<file path="src/rtl/jpeg_ctrl_pkg.sv">
// Shared definitions for the JPEG encoder control path.
// Holds the sequencer state encoding, the component and quantizer-table codes,
// the default SRAM address width, and the component stepping helper.
package jpeg_ctrl_pkg;

  typedef enum logic [2:0] {
    ST_IDLE     = 3'd0,
    ST_CC_RUN   = 3'd1,
    ST_DCT_RUN  = 3'd2,
    ST_QUAN_RUN = 3'd3,
    ST_HANDOFF  = 3'd4,
    ST_DONE     = 3'd5,
    ST_ERR      = 3'd6
  } seq_state_t;

  localparam logic [1:0] COMP_Y  = 2'd0;
  localparam logic [1:0] COMP_CB = 2'd1;
  localparam logic [1:0] COMP_CR = 2'd2;

  localparam logic QMODE_LUMA   = 1'b0;
  localparam logic QMODE_CHROMA = 1'b1;

  localparam int DEF_ADDR_W = 11;

  // Y -> Cb -> Cr -> Y
  function automatic logic [1:0] next_comp(input logic [1:0] c);
    case (c)
      COMP_Y:  return COMP_CB;
      COMP_CB: return COMP_CR;
      default: return COMP_Y;
    endcase
  endfunction

endpackage

</file>
<file path="src/rtl/jpeg_watchdog.sv">
// Purpose: stage watchdog; flags a stage that waits TIMEOUT cycles for its valid.
// Latency: expire is combinational from the count, high in the TIMEOUT-th waiting cycle.
// Backpressure: none; the owner decides which states are timed via en/clr.
// Ports: clk/rst (async, active-high); clr reloads the count; en counts one
//        waiting cycle; expire = en while no waiting cycles remain.
module jpeg_watchdog #(
  parameter int TIMEOUT = 4096
) (
  input  logic clk,
  input  logic rst,
  input  logic clr,
  input  logic en,
  output logic expire
);

  localparam int CNT_W  = (TIMEOUT > 1) ? $clog2(TIMEOUT) : 1;
  localparam int LOAD_I = (TIMEOUT > 0) ? TIMEOUT - 1 : 0;
  localparam logic [CNT_W-1:0] LOAD = LOAD_I[CNT_W-1:0];

  // Counts remaining cycles down from TIMEOUT-1, so the loaded value means
  // "zero cycles elapsed"; reset therefore loads it too.
  logic [CNT_W-1:0] cnt;

  always_ff @(posedge clk or posedge rst) begin
    if (rst) begin
      cnt <= LOAD;
    end else if (clr) begin
      cnt <= LOAD;
    end else if (en && cnt != '0) begin
      cnt <= cnt - CNT_W'(1);
    end
  end

  // TIMEOUT == 0 disables the trap entirely.
  assign expire = (TIMEOUT != 0) && en && (cnt == '0);

endmodule

</file>
<file path="src/rtl/jpeg_block_sequencer.sv">
// Purpose: frame sequencer: colour conversion once, then DCT/quant/entropy per block and component.
// Latency: all outputs but sram_raddr registered; an awaited valid swaps enables on the next cycle.
// Backpressure: HANDOFF holds ent_valid and indices until ent_ready, with no time limit.
// Ports: start; cc/dct/quan enable+valid pairs; cc_raddr/dct_raddr muxed onto
//        sram_raddr; ent_valid/ent_ready; blk_idx, comp_idx, quan_mode; busy, done, err.
module jpeg_block_sequencer
  import jpeg_ctrl_pkg::*;
#(
  parameter int  NUM_BLOCKS = 64,
  parameter int  TIMEOUT    = 4096,
  parameter int  ADDR_W     = DEF_ADDR_W,
  localparam int BLK_W      = (NUM_BLOCKS > 1) ? $clog2(NUM_BLOCKS) : 1
) (
  input  logic              clk,
  input  logic              rst,
  input  logic              start,
  output logic              cc_enable,
  input  logic              cc_valid,
  input  logic [ADDR_W-1:0] cc_raddr,
  output logic              dct_enable,
  input  logic              dct_valid,
  input  logic [ADDR_W-1:0] dct_raddr,
  output logic [ADDR_W-1:0] sram_raddr,
  output logic              quan_enable,
  output logic              quan_mode,
  input  logic              quan_valid,
  output logic              ent_valid,
  input  logic              ent_ready,
  output logic [BLK_W-1:0]  blk_idx,
  output logic [1:0]        comp_idx,
  output logic              busy,
  output logic              done,
  output logic              err
);

  localparam logic [BLK_W-1:0] LAST_BLK = BLK_W'(NUM_BLOCKS - 1);

  seq_state_t state;
  logic       stage_valid;
  logic       wd_en;
  logic       wd_clr;
  logic       wd_expire;
  logic       last_unit;
  logic [1:0] comp_nxt;

  // The valid the current state is waiting for; only the run states are timed.
  always_comb begin
    stage_valid = 1'b0;
    wd_en       = 1'b0;
    case (state)
      ST_CC_RUN:   begin wd_en = 1'b1; stage_valid = cc_valid;   end
      ST_DCT_RUN:  begin wd_en = 1'b1; stage_valid = dct_valid;  end
      ST_QUAN_RUN: begin wd_en = 1'b1; stage_valid = quan_valid; end
      default:     ;
    endcase
  end

  // Every entry into a timed state comes either from an untimed state or from
  // an accepted valid, so holding clr in those cases restarts the count on entry.
  assign wd_clr = !wd_en || stage_valid;

  jpeg_watchdog #(.TIMEOUT(TIMEOUT)) u_watchdog (
    .clk    (clk),
    .rst    (rst),
    .clr    (wd_clr),
    .en     (wd_en),
    .expire (wd_expire)
  );

  assign last_unit  = (comp_idx == COMP_CR) && (blk_idx == LAST_BLK);
  assign comp_nxt   = next_comp(comp_idx);
  assign sram_raddr = (state == ST_CC_RUN) ? cc_raddr : dct_raddr;

  always_ff @(posedge clk or posedge rst) begin
    if (rst) begin
      state       <= ST_IDLE;
      cc_enable   <= 1'b0;
      dct_enable  <= 1'b0;
      quan_enable <= 1'b0;
      quan_mode   <= QMODE_LUMA;
      ent_valid   <= 1'b0;
      busy        <= 1'b0;
      done        <= 1'b0;
      err         <= 1'b0;
      blk_idx     <= '0;
      comp_idx    <= COMP_Y;
    end else begin
      done <= 1'b0;
      case (state)
        ST_IDLE, ST_ERR: begin
          if (start) begin
            state     <= ST_CC_RUN;
            cc_enable <= 1'b1;
            busy      <= 1'b1;
            err       <= 1'b0;
            blk_idx   <= '0;
            comp_idx  <= COMP_Y;
            quan_mode <= QMODE_LUMA;
          end
        end
        // A valid on the expiry edge takes priority over the trap.
        ST_CC_RUN: begin
          if (cc_valid) begin
            state      <= ST_DCT_RUN;
            cc_enable  <= 1'b0;
            dct_enable <= 1'b1;
          end else if (wd_expire) begin
            state     <= ST_ERR;
            cc_enable <= 1'b0;
            busy      <= 1'b0;
            err       <= 1'b1;
          end
        end
        ST_DCT_RUN: begin
          if (dct_valid) begin
            state       <= ST_QUAN_RUN;
            dct_enable  <= 1'b0;
            quan_enable <= 1'b1;
          end else if (wd_expire) begin
            state      <= ST_ERR;
            dct_enable <= 1'b0;
            busy       <= 1'b0;
            err        <= 1'b1;
          end
        end
        ST_QUAN_RUN: begin
          if (quan_valid) begin
            state       <= ST_HANDOFF;
            quan_enable <= 1'b0;
            ent_valid   <= 1'b1;
          end else if (wd_expire) begin
            state       <= ST_ERR;
            quan_enable <= 1'b0;
            busy        <= 1'b0;
            err         <= 1'b1;
          end
        end
        // Indices and quan_mode only move here, so they stay fixed from
        // DCT_RUN entry through the handshake.
        ST_HANDOFF: begin
          if (ent_ready) begin
            ent_valid <= 1'b0;
            if (last_unit) begin
              state <= ST_DONE;
              busy  <= 1'b0;
              done  <= 1'b1;
            end else begin
              state      <= ST_DCT_RUN;
              dct_enable <= 1'b1;
              comp_idx   <= comp_nxt;
              quan_mode  <= (comp_nxt == COMP_Y) ? QMODE_LUMA : QMODE_CHROMA;
              if (comp_idx == COMP_CR) begin
                blk_idx <= blk_idx + BLK_W'(1);
              end
            end
          end
        end
        ST_DONE: state <= ST_IDLE;
        default: state <= ST_IDLE;
      endcase
    end
  end

endmodule

</file>
<file path="config.mk">
export PLATFORM = ihp-sg13g2
export DESIGN_NAME = jpeg_block_sequencer
export DESIGN_NICKNAME = d
export VERILOG_FILES = /design/src/rtl/jpeg_ctrl_pkg.sv /design/src/rtl/jpeg_watchdog.sv /design/src/rtl/jpeg_block_sequencer.sv
export SDC_FILE = /design/constraint.sdc
export NUM_CORES = 1
export LEC_CHECK = 0
export ABC_CLOCK_PERIOD_IN_PS = 1650
export BUFFER_PORTS_ARGS = -buffer_cell sg13g2_buf_2
export CORE_UTILIZATION = 45
export CTS_CLUSTER_SIZE = 6
export DETAILED_ROUTE_END_ITERATION = 10
export HOLD_SLACK_MARGIN = 0.1
export MAX_ROUTING_LAYER = Metal4
export PLACE_DENSITY = 0.73
export SLEW_MARGIN = 5
export SYNTH_ARGS = -nofsm -noshare
export SYNTH_HDL_FRONTEND = slang
export SYNTH_SLANG_ARGS = --single-unit
</file>
<file path="constraint.sdc">
create_clock -name clk -period 1.65 [get_ports clk]
set_input_delay 0.4125 -clock clk [delete_from_list [all_inputs] [get_ports clk]]
set_output_delay 0.4125 -clock clk [all_outputs]
set_load 0.02 [all_outputs]
</file>
==> Yosys cells after proc, flatten, opt, wreduce, memory -nomap -nowiden <==
Index checks and enable logic that the tools add are counted.
{ "totals": {"output_inout_bits": 27, "ff_bits": 31} }
{ "op_classes": {"muxes": 58, "n_reduce_logical": 29, "addsub": 2, "n_eq_ne": 22} }
{ "op_table": {"columns": ["op", "n"], "rows": [
  ["two-way mux 1 bit", 29],
  ["two-way mux 12 bit", 2],
  ["two-way mux 6 bit", 4],
  ["!= test 2 bit (second input constant)", 11],
  ["two-way mux 3 bit", 7],
  ["case mux 3 bit (5 select lines)", 1],
  ["AND reduction 5 bit", 3],
  ["logical NOT 12 bit", 1],
  ["case mux 6 bit (2 select lines)", 1],
  ["nonzero test 12 bit", 1],
  ["subtractor 12 x 1 -> 12 bit (second input constant)", 1],
  ["two-way mux 11 bit", 1],
  ["nonzero test 2 bit", 5],
  ["!= test 3 x 2 -> 1 bit (second input constant)", 3],
  ["AND reduction 3 bit", 3],
  ["case mux 1 bit (2 select lines)", 4],
  ["case mux 2 bit (2 select lines)", 2],
  ["AND reduction 7 bit", 1],
  ["adder 6 x 1 -> 6 bit (second input constant)", 1],
  ["== test 3 x 2 -> 1 bit (second input constant)", 2],
  ["== test 3 bit (second input constant)", 2],
  ["== test 6 bit (second input constant)", 1],
  ["two-way mux 2 bit", 3],
  ["case mux 1 bit (3 select lines)", 2],
  ["17 further kinds", 20]
]} }

==> Depth between registers and ports, before layout <==
{ "depth": {"ltp_word": 7, "depth_mapped": 6} }

==> Hierarchy <==
A second synthesis with hierarchy kept.
{ "unflattened": {"cells_unflattened": 234, "area_unflattened_um2": 3625.1} }
{ "modules_own_cells": {"columns": ["mod", "seq_area_each_um2", "cells_each", "n_inst", "area_each_um2"], "rows": [
  ["jpeg_block_sequencer", 930.8, 163, 1, 2491.1],
  ["jpeg_watchdog", 587.9, 71, 1, 1134.0]
]} }

==> Worst setup path after synthesis <==
Ideal clock, no wire load.
{ "synth_timing": {"path_kind": "flip-flop to output port", "from": "register state[1]", "to": "output port sram_raddr[0]", "path_slack_ns": 0.324, "path_stages_with_launch": 6, "t_arrival_ns": 0.913, "cell_sequence": "dfrbpq_1 -> buf_2 -> buf_2 -> nor3_2 -> buf_2 -> mux2_1"} }
{ "synth_between": {"elab_chain_cells": 2} }
{ "synth_rtl": {"columns": ["item", "line_no", "rtl"], "rows": [
  ["start, declared", "jpeg_block_sequencer.sv:38", "seq_state_t state;"],
  ["start signal, assigned", "jpeg_block_sequencer.sv:76", "state <= ST_IDLE;"],
  ["start signal, assigned", "jpeg_block_sequencer.sv:92", "state <= ST_CC_RUN;"],
  ["start signal, assigned", "jpeg_block_sequencer.sv:104", "state <= ST_DCT_RUN;"],
  ["== test 3 x 1 -> 1 bit", "jpeg_block_sequencer.sv:72", "assign sram_raddr = (state == ST_CC_RUN) ? cc_raddr : dct_raddr;"],
  ["two-way mux 11 bit", "jpeg_block_sequencer.sv:72", null],
  ["end, declared", "jpeg_block_sequencer.sv:23", "output logic [ADDR_W-1:0] sram_raddr,"]
]} }
Every way passes these cells.

==> Worst setup path in the final report <==
{ "layout_timing": {"from": "register state[0]", "to": "output port sram_raddr[0]"} }
The elaborated chain is that of the path after synthesis.

==> results.md <==
* Status: finished, final reports clean
* Slew Limit Fails at 0
* Total power draw at 2.64 mW
* Worst min path class: reg2reg
* Post-route ant nets at 0
* Global-route wire length before repair at 11500 um
* Primary FF master, synth: dfrbpq_1
* Detailed Routing Iterations Pass 1 at 4
* Synth cell count leaders: dfrbpq_1, nor2_1, a21oi_1
* Post-CTS Repair Setup Buffers at 0
* CTS tree: done
* Die Area at 0.0151 mm^2
* CTS root buf: buf_4
* Finish-stage setup viols at 0
* Reg clk slew, reported paths at 0.04 ns
* Post-synthesis cell area at 0.00346 mm^2
* Final hold vios at 0
* Die Y at 123 um
* Cell taking the most area after synthesis: dfrbpq_1
* Layout fillers at 408
* Setup Total Neg Slack at 0 ns
* Avg Inst Size Synth at 15.4 um^2
* Pre-CTS worst setup slack at 0.293 ns
* Num CTS Buffers at 9
* Crit path DAT at 1.14 ns
* Core area at 0.00726 mm^2
* Fin nets at 330
* Hold_buf cts at 0
* Grt ovf at 0
* # port buffers at 55
* WL final at 6960 um
* Peak supply drop at 4480 uV
* Multi-input gate area at 0.00180 mm^2
* Vias at 1807
* Initial DRC Count at 91
* Max_cap viols at 0
* Area share of the largest cell type after synthesis at 43.9%
* P_leak at 213 nW
* # DRC at 0
* Final setup margin at 0.100 ns
* Diodes inserted at 0
* Most frequent cell after synthesis: dfrbpq_1
* Slew margin rel. at 89.6%
* Initial Util at 47.6%
* Area Growth Syn to Fin at 20.4%
* Sequential share of the synthesized area at 43.9%
* Syn Nets at 253
* N_taps at 0
* Pins over their fanout limit at 0
* Die width at 123 um
* Clock Sinks at 31
* GPL Wtd Cong at 0.731
* Max Fclk at 0.645 GHz
* Crit Path Max Fanout at 8
* Register Area at 0.00152 mm^2
* Synth cell types at 30
* H-tree levels at 3
* WS Path Type: reg2out
* Fin crit share at 93.9%
* Register bit total from synthesis at 31
* Data required time of the worst path at 1.24 ns
* Share of cells above drive strength 1 at 22.7%
* Crit end category: output port
* Measured slew at the worst slew-check pin at 0.261 ns
* Initial antenna violation count at 0
* Yosys warnings at 1
* Vias per cell at 6.02
* Setup Skew at 0.00632 ns
* Setup crit start kind: flip-flop
* Vias in the first global route at 1869
* Ranking of synthesized cells by area: dfrbpq_1, mux2_1, a21oi_1, nor2_1, o21ai_1
* RSZ-0062 raised after global routing: false
* Final Critical Period at 1.55 ns
* Ports at 56
* CTS Buffer Depth at 2
* Worst-Skew Late Latency at 0.22 ns
* Avg WL per Cell at 23.2 um
* Pwr dens at 634 mW/mm^2
* Hpwl dp at 5610 um
* Largest net degree at the start of global routing at 9
* # rows at 22
* Post-CTS Resized at 0
* Post-synthesis cell count at 224
* GRT Total Usage at 9.25%
## flip-flops by register name (all words and copies together), names as in the netlist
| name | flops |
|---|---|
| done | 1 |
| blk_idx | 6 |
| quan_mode | 1 |
| quan_enable | 1 |
| err | 1 |
| state | 3 |
| u_watchdog.cnt | 12 |
| comp_idx | 2 |
| cc_enable | 1 |
| busy | 1 |
| dct_enable | 1 |
| ent_valid | 1 |
## cell type report
cell class,count,area share [%]
Timing Repair Buffer,75,15.9
Clock buffer,9,3.14
Inverter,10,1.31
Clock inverter,1,0.131
Multi-Input combinational cell,174,43.1
Sequential cell,31,36.5
## stage by stage
stage | utilization, % | instances | cell area (um^2) | hold WS, ns
6_report | 57.3 | 300 | 4170 | 0.297
3_3_place_gp | 55.1 | 286 | 4000 | 0.286
2_1_floorplan | - | 224 | 3460 | 0.274
5_1_grt | 57.3 | 300 | 4170 | 0.319
3_5_place_dp | 55.1 | 286 | 4000 | 0.288
4_1_cts | 56.9 | 296 | 4140 | 0.299
## kinds of logic after synthesis
logic type             share of synthesized area (%)
flip-flops                                      43.9
buffers and inverters                           4.20
AO/OA/AOI/OAI                                   13.5
AND/OR/NAND/NOR                                 28.1
XOR/XNOR                                        2.52
multiplexers                                    7.87
## critical path, cell delays in order, from the launching register on
cell	delay, ns
dfrbpq_1	0.24
inv_1	0.07
nor3_2	0.20
buf_8	0.14
mux2_1	0.16
buf_2	0.10
## power by group
part           internal [mW]  switching [mW]
logic                  0.466           0.555
registers               1.18          0.0685
clock network          0.201           0.171
total                   1.85           0.795
## path summary, 6_finish.rpt
check,depth (start not counted),to,startpoint,slack (ns)
min in group asynchronous,2,done,rst,0.50
setup / recovery,5,sram_raddr[0],state[0],0.10
hold / removal,2,err,err,0.30
hold reg to reg,2,err,err,0.30
setup reg to reg,7,dct_enable,state[0],0.33
max in group asynchronous,3,u_watchdog.cnt[8],rst,0.84
## placed cells by master, fill, tap and decap left out, types with 10 or more instances in the layout
master | Yosys | routed
buf_2 | 5 | 55
dfrbpq_1 | 31 | 31
nor2_1 | 24 | 24
a21oi_1 | 22 | 22
buf_1 | 3 | 19
mux2_1 | 15 | 15
nand2_1 | 13 | 13
o21ai_1 | 12 | 12
inv_1 | 10 | 11
nor2b_1 | 11 | 11
nand3_1 | 10 | 10
## metal layers
metal / vias to the layer above / GRT usage (%) / wire length, um
Metal1: 965 / - / -
Metal2: 801 / 16.4 / 3440
Metal3: 41 / 10.8 / 3300
Metal4: 0 / 0 / 224
Metal5: - / - / 0
(Power assumes the default switching activity.)
